===== config.mk =====
export PLATFORM = ihp-sg13g2
export DESIGN_NAME = fadd_unit
export DESIGN_NICKNAME = d
export VERILOG_FILES = /design/src/rtl/fadd_unit.sv
export SDC_FILE = /design/constraint.sdc
export NUM_CORES = 1
export LEC_CHECK = 0
export ABC_AREA = 0
export BUFFER_PORTS_ARGS = -buffer_cell sg13g2_buf_2
export CAP_MARGIN = 15
export CORE_AREA = 18 18 81 84
export CTS_CLUSTER_DIAMETER = 80
export DETAILED_ROUTE_END_ITERATION = 12
export DIE_AREA = 0 0 99 102
export GPL_TIMING_DRIVEN = 0
export PLACE_DENSITY = 0.49
export SETUP_SLACK_MARGIN = 0.1
export SLEW_MARGIN = 5
export SYNTH_ARGS = -nofsm -noshare
export SYNTH_HDL_FRONTEND = slang
export SYNTH_SLANG_ARGS = --single-unit

===== constraint.sdc =====
create_clock -name clk -period 1.5 [get_ports clk]
set_input_delay 0.15 -clock clk [delete_from_list [all_inputs] [get_ports clk]]
set_output_delay 0.15 -clock clk [all_outputs]
set_load 0.02 [all_outputs]

===== src/rtl/fadd_unit.sv =====
// Registered ripple-carry adder built from explicit full-adder cells; one-cycle latency.
// Optional FADD_PARITY_EN adds a registered sum_parity output (XOR of {cout, sum}).
module fadd_unit #(
    parameter int unsigned WIDTH = 1,
    parameter int unsigned CNT_W = 8
) (
    input  logic             clk,
    input  logic             rst,
    input  logic             in_valid,
    input  logic [WIDTH-1:0] a,
    input  logic [WIDTH-1:0] b,
    input  logic             cin,
    output logic             out_valid,
    output logic [WIDTH-1:0] sum,
    output logic             cout,
    output logic             ovf,
    output logic [CNT_W-1:0] txn_count
`ifdef FADD_PARITY_EN
    ,
    output logic             sum_parity
`endif
);

    logic [WIDTH:0]   carry;
    logic [WIDTH-1:0] prop;
    logic [WIDTH-1:0] gen;
    logic [WIDTH-1:0] sum_d;
    logic             ovf_d;

    logic             out_valid_q;
    logic [WIDTH-1:0] sum_q;
    logic             cout_q;
    logic             ovf_q;
    logic [CNT_W-1:0] txn_count_q;

    assign carry[0] = cin;

    // One full-adder cell per bit; carry ripples LSB to MSB.
    for (genvar i = 0; i < WIDTH; i++) begin : g_cell
        assign prop[i]      = a[i] ^ b[i];
        assign gen[i]       = a[i] & b[i];
        assign sum_d[i]     = prop[i] ^ carry[i];
        assign carry[i + 1] = gen[i] | (carry[i] & prop[i]);
    end

    // Signed overflow: carry into the MSB differs from carry out of it.
    assign ovf_d = carry[WIDTH-1] ^ carry[WIDTH];

    always_ff @(posedge clk) begin
        if (rst) begin
            out_valid_q <= 1'b0;
            sum_q       <= '0;
            cout_q      <= 1'b0;
            ovf_q       <= 1'b0;
            txn_count_q <= '0;
        end else if (in_valid) begin
            out_valid_q <= 1'b1;
            sum_q       <= sum_d;
            cout_q      <= carry[WIDTH];
            ovf_q       <= ovf_d;
            txn_count_q <= txn_count_q + CNT_W'(1);
        end else begin
            out_valid_q <= 1'b0;
        end
    end

    assign out_valid = out_valid_q;
    assign sum       = sum_q;
    assign cout      = cout_q;
    assign ovf       = ovf_q;
    assign txn_count = txn_count_q;

`ifdef FADD_PARITY_EN
    logic sum_parity_q;

    always_ff @(posedge clk) begin
        if (rst) begin
            sum_parity_q <= 1'b0;
        end else if (in_valid) begin
            sum_parity_q <= ^{carry[WIDTH], sum_d};
        end
    end

    assign sum_parity = sum_parity_q;
`endif

endmodule


# [Yosys cells after proc, flatten, opt, wreduce, memory -nomap -nowiden]
# Index checks and enable logic that the tools add are counted.
[word_totals] regBits=12 output_inout_bits=12
[op_classes] n_addsub=1 mux=1 bitwise_logic=6
[ops] cell="$add 8x1->8 const B" count=1
[ops] cell="$xor 1x1->1" count=3
[ops] cell="$and 1x1->1" count=2
[ops] cell="$mux 1" count=1
[ops] cell="$or 1x1->1" count=1

# [Depth between registers and ports, before layout]
# Gate-level depths: netlist of run 1.
[logic_depth] word_depth=4 depth_mapped=5 ltp_nobuf=3

# [Least setup slack after synthesis of run 1]
# Ideal clock, no wire load.
[synth_path] path_kind="register -> register" startpoint="register txn_count_q[0] (netlist: txn_count[0])" endpoint="register txn_count_q[7] (netlist: txn_count[7])" setup_ns=0.126 arrival_time_ns=0.707 setup_slack_ns=0.666 path_stages_with_launch=5 n_path_buf=1 period_less_slack_ns=0.834 cell_sequence="dfrbpq_1 > nand4_1 > buf_4 > or3_1 > a21oi_1"
[synth_via] elab_chain_cells=1
[synth_rtl] element="start, declared" line="34" rtl="logic [CNT_W-1:0] txn_count_q;"
[synth_rtl] element="start signal, assigned" line="61" rtl="txn_count_q <= txn_count_q + CNT_W'(1);"
[synth_rtl] element="$add 8x1->8" line="61"
# Every way passes these cells.
# A chain may end at the register's enable or synchronous reset.

# [Worst setup path in the final report of run 1]
[layout_path] startpoint="register txn_count_q[0] (netlist: txn_count[0])" endpoint="register txn_count_q[5] (netlist: txn_count[5])"
# The elaborated chain is that of the path after synthesis.

==> results of run 1 <==
[routing by layer]
layer / share of wire / vias to the layer above / GRT usage
Metal5: 0 / - / 0
Metal4: 0 / 0 / 0
Metal3: 0.50 / 0 / 0.0513
Metal2: 0.50 / 195 / 0.0672
Metal1: - / 268 / -
[final cells by class]
cell class              instances  area [sq um]
plain buffers                   3          45.4
clock buffers                   3          27.2
fillers                       285          2680
inverters                       3          16.3
multi-input cells              40           401
flip-flops and latches         12           588
tie cells                      12          87.1
repair buffers                 19           167
[cell families after synthesis]
| family | count (synthesis) |
|---|---|
| xor gates and xnor gates | 5 |
| AOI/OAI and AO/OA | 14 |
| and+or+nand+nor | 21 |
| buffers and inverters | 6 |
| DFF | 12 |
| other | 1 |
[metrics by stage]
step                      hold WS, ns  power, mW  setup WS (ns)  area, sq um
after floorplan                 0.273      0.486          0.666         1140
after global placement          0.301      0.505          0.681         1280
after detailed placement        0.282      0.507          0.348         1300
after CTS                      0.0904      0.610          0.478         1330
after global routing           0.0818      0.627          0.356         1330
final                          0.0992      0.601          0.474         1330
[Yosys cell counts (all sizes together)]
master  number  share of area
a21oi        6          0.051
xor2         2          0.027
nand3        4          0.034
xnor2        3          0.041
tiehi        1         0.0069
dfrbpq      12           0.56
nor2         6          0.041
nand2        2          0.014
and2         1         0.0086
nand4        3          0.031
o21ai        8          0.069
buf          3          0.043
or4          1          0.014
or3          4          0.048
inv          3          0.015
[worst max-delay path, cell delays in order, from the launching register on]
cell	delay, ns
dfrbpq_1	0.24
nand4_1	0.16
buf_4	0.11
buf_1	0.14
or3_1	0.17
a21oi_1	0.07
[final timing paths]
| path | to | slack [ns] | cells after the start |
|---|---|---|---|
| max | txn_count[5] | 0.47 | 5 |
| min | ovf | 0.1 | 2 |
| max reg2reg | txn_count[5] | 0.47 | 5 |
| min reg2reg | txn_count[7] | 0.32 | 2 |
[power breakdown]
| group | internal [mW] | switching, mW |
|---|---|---|
| logic | 0.0205 | 0.0279 |
| clock network | 0.0401 | 0.0633 |
| registers | 0.444 | 0.00580 |
| total | 0.504 | 0.0970 |
[flip-flops by register name (all words and copies together), names as in the netlist]
name	count
cout	1
ovf	1
out_valid	1
txn_count	8
sum	1
==> impl_metrics.ini, run 1 <==
[outcome]
outcome = finished clean

[drt]
drc = 0
drt_iter0_markers = 25
wl_metal4_microns = 0
drtAntennaViolNets = 0
vias_per_cell = 5.03
first_pass_iters = 4
wl_microns = 1850
avgRoutedWirePerCell_microns = 20.1
vias = 463
wl_metal3_microns = 933
wl_metal2_microns = 917

[clocking]
cts-root-buf = buf_2
cts_sinks = 12
cts_tree = done
clkSlewWorstSetupHoldPaths_ns = 0.07
cts_buffer_depth = 2
cts_buffers = 3
ctsHtreeMaxLevel = 1
clk_latency_ns = 0.17
cts-hold-fix-buffers = 0
cts_resized = 0
post-cts-setup-buffer-count = 0

[floorplan]
core_area_sq_mm = 0.00401
taps = 0
rows = 17
ioPinCount = 18
die_w_microns = 99
start_util = 0.264
dieArea_sq_mm = 0.0101
die_y_microns = 102

[cells_and_area]
final_util = 0.332
final_common_cell = buf_2
syn_to_final_growth_pct = 25.9
stdcell_count = 92
final_layout_size_suffix_gt1_frac = 0.228
diodes = 0
nets = 100
final_cell_mix = buf_2 (19), dfrbpq_1 (12), tiehi (12)

[global_routing]
antenna_found_initial = 0
grt_pass1_vias = 524
grt_pass1_wl_microns = 3150
grt_max_degree = 9
track_usage = 0.0293
grt_overflow_total = 0

[flow_run]
max_cap_violations = 0

[pwr]
leakagePower_nw = 169
power.density_mw_per_mm2 = 452
ir_drop_mv = 1.75

[placement]
gp_congestion = 0.473
placedCellCount = 89
port_buffers = 16
hpwl_microns = 1490

[sta]
max_freq_ghz = 0.975
finalSetupTns_ns = 0
finalCritPeriodShare = 0.684
max_slew_margin = 0.935
fanout_violations = 0
drv_slew = 0
tightest_slew_ns = 0.164
fin_worst_skew_ns = 0.00536
min_period_ns = 1.03
rsz0062_at_grt = no
setup_viol = 0
hold_violations = 0

[setup_path]
cp-start-kind = flop
end_kind = flop
crit_type = flop to flop
crit_arrival_ns = 1.07
cp_max_fo = 8
regToRegStartpoint = txn_count[0]
worstSetupStartpoint = txn_count[0]
required_ns = 1.54

[synthesis]
syn_area_per_cell_sq_um = 17.9
synth_comb_area_leader = simple AND/OR/NAND/NOR gates
ys_warn_count = 1
yosys.area_share.simple = 0.190
synth_cell_type_count = 17
synth.area.mux_share = 0
synth_compound_area_frac = 0.120
netlist_area_sq_mm = 0.00106
yosys_register_bits = 12
syn_inst = 59
yosys.area_share.xor_xnor = 0.0686
seq_area_frac_synth = 0.556

[hold_path]
min-delay-start = in_valid
hp-class = primary input to flop
Note: power is estimated with default switching activity, not from simulation.
==> inputs of run 2 (changes only) <==
--- a/config.mk
+++ b/config.mk
@@ -13,7 +13,7 @@
 export DETAILED_ROUTE_END_ITERATION = 12
 export DIE_AREA = 0 0 99 102
 export GPL_TIMING_DRIVEN = 0
-export PLACE_DENSITY = 0.49
+export PLACE_DENSITY = 0.51
 export SETUP_SLACK_MARGIN = 0.1
 export SLEW_MARGIN = 5
 export SYNTH_ARGS = -nofsm -noshare
==> constraint.sdc (replaced) <==
create_clock -name clk -period 0.9 [get_ports clk]
set_input_delay 0.09 -clock clk [delete_from_list [all_inputs] [get_ports clk]]
set_output_delay 0.09 -clock clk [all_outputs]
set_load 0.02 [all_outputs]
==> impl_metrics.ini, run 2 (synthesis gave the netlist of run 1 again) <==
[outcome]
outcome = finished clean

[hold_path]
holdPathStages = 2
hp-class = primary input to flop
min-delay-start = in_valid

[setup_path]
required_ns = 0.95
regToRegStartpoint = txn_count[2]
crit_arrival_ns = 0.87
cp-start-kind = flop
reg2reg_depth = 5
end_kind = flop
crit_type = flop to flop
cp_max_fo = 8
worstSetupStartpoint = txn_count[2]

[sta]
tightest_slew_ns = 0.179
max_freq_ghz = 1.22
finalCritPeriodShare = 0.912
fin_worst_skew_ns = 0.00110
fin_ws_ns = 0.0791
finalSetupTns_ns = 0
fanout_violations = 0
rsz0062_at_grt = yes
max_slew_margin = 0.929
hold_violations = 0
setup_viol = 0
min_period_ns = 0.821
drv_slew = 0

[clocking]
clkSlewWorstSetupHoldPaths_ns = 0.07
cts_buffer_depth = 2
cts_tree = done
clk_latency_ns = 0.17
cts-root-buf = buf_2
cts-hold-fix-buffers = 0
cts_sinks = 12
ctsHtreeMaxLevel = 1
cts_buffers = 3

[cells_and_area]
final_cell_mix = buf_2 (19), tiehi (12), buf_1 (9), dfrbpq_1 (9), o21ai_1 (8)
final_util = 0.350
final_layout_size_suffix_gt1_frac = 0.265
largest_reg_flops = 8
stdcell_count = 98
diodes = 0
syn_to_final_growth_pct = 32.6
final_common_cell = buf_2
nets = 105

[drt]
drt_iter0_markers = 34
first_pass_iters = 4
vias_per_cell = 5.02
wl_metal4_microns = 15
drtAntennaViolNets = 0
avgRoutedWirePerCell_microns = 20.2
wl_microns = 1980
wl_metal3_microns = 879
drc = 0
wl_metal2_microns = 1080
vias = 492

[global_routing]
antenna_found_initial = 0
track_usage = 0.0300
grt_pass1_wl_microns = 3220
grt_max_degree = 9
grt_overflow_total = 0
grt_pass1_vias = 525

[floorplan]
die_y_microns = 102
start_util = 0.264
dieArea_sq_mm = 0.0101
rows = 17
die_w_microns = 99
ioPinCount = 18
taps = 0
core_area_sq_mm = 0.00401

[pwr]
leakagePower_nw = 167
p_int_mw = 0.858
sw_frac_of_total = 0.170
clockPowerShare = 0.187
pwr-share-comb = 0.090
p_sw_mw = 0.175
ir_drop_mv = 4.68
power.density_mw_per_mm2 = 737
seqPwrFrac = 0.723

[placement]
hpwl_microns = 1470
gp_congestion = 0.487
pre_cts_ws_ns = -0.157
placedCellCount = 89
port_buffers = 16

[flow_run]
max_cap_violations = 0
run 2: cell count changes in the layout (fill, tap and decap cells not counted):
| cell | previous run | this run |
|---|---|---|
| buf_8 | 1 | 2 |
| a21oi_2 | 0 | 1 |
| buf_1 | 4 | 9 |
| a21oi_1 | 6 | 5 |
| dfrbpq_1 | 12 | 9 |
| dfrbpq_2 | 0 | 3 |
run 2: routing by layer:
metal | global-route usage | share of wire | up-vias
Metal5 | 0 | 0 | -
Metal4 | 0 | 0.0076 | 0
Metal3 | 0.0479 | 0.44 | 2
Metal2 | 0.0748 | 0.55 | 210
Metal1 | - | - | 280
run 2: worst paths after layout:
| path | slack [ns] | end |
|---|---|---|
| setup reg to reg | 0.08 | txn_count[4] |
| hold / removal | 0.04 | ovf |
| hold reg to reg | 0.32 | txn_count[7] |
| setup / recovery | 0.08 | txn_count[4] |
run 2: metrics by stage:
step | power, mW | area (sq um) | hold WS (ns)
2_1_floorplan | 0.812 | 1140 | 0.213
3_3_place_gp | 0.844 | 1290 | 0.242
3_5_place_dp | 0.848 | 1310 | 0.223
4_1_cts | 1.04 | 1390 | 0.0281
5_1_grt | 1.08 | 1400 | 0.0175
6_report | 1.03 | 1400 | 0.0357
run 2: area by class of cell:
| cell class | instances | area, sq um |
|---|---|---|
| Multi-Input combinational cell | 40 | 406 |
| Sequential cell | 12 | 593 |
| Tie cell | 12 | 87.1 |
| Fill cell | 271 | 2610 |
| Clock buffer | 4 | 34.5 |
| Timing Repair Buffer | 24 | 220 |
| Inverter | 3 | 16.3 |
| Buffer | 3 | 45.4 |
run 2: worst max-delay path: stages, from the launching register on:
cell      delay [ns]
dfrbpq_2        0.20
nand4_1         0.11
buf_4           0.11
buf_8           0.08
or3_1           0.13
a21oi_1         0.06
run 2: power by group through the flow:
stage / clock network (mW) / logic (mW) / registers, mW
final: 0.194 / 0.0927 / 0.747
after global routing: 0.229 / 0.104 / 0.746
after CTS: 0.203 / 0.0912 / 0.746
after detailed placement: 0 / 0.0830 / 0.765
after global placement: 0 / 0.0793 / 0.765
after floorplan: 0 / 0.0371 / 0.775
run 2: repair_timing:
item,4_1_cts,5_1_grt
gates resized for setup,4,1
pin swaps,7,2
setup buffers,4,1
setup endpoints to repair,5,5
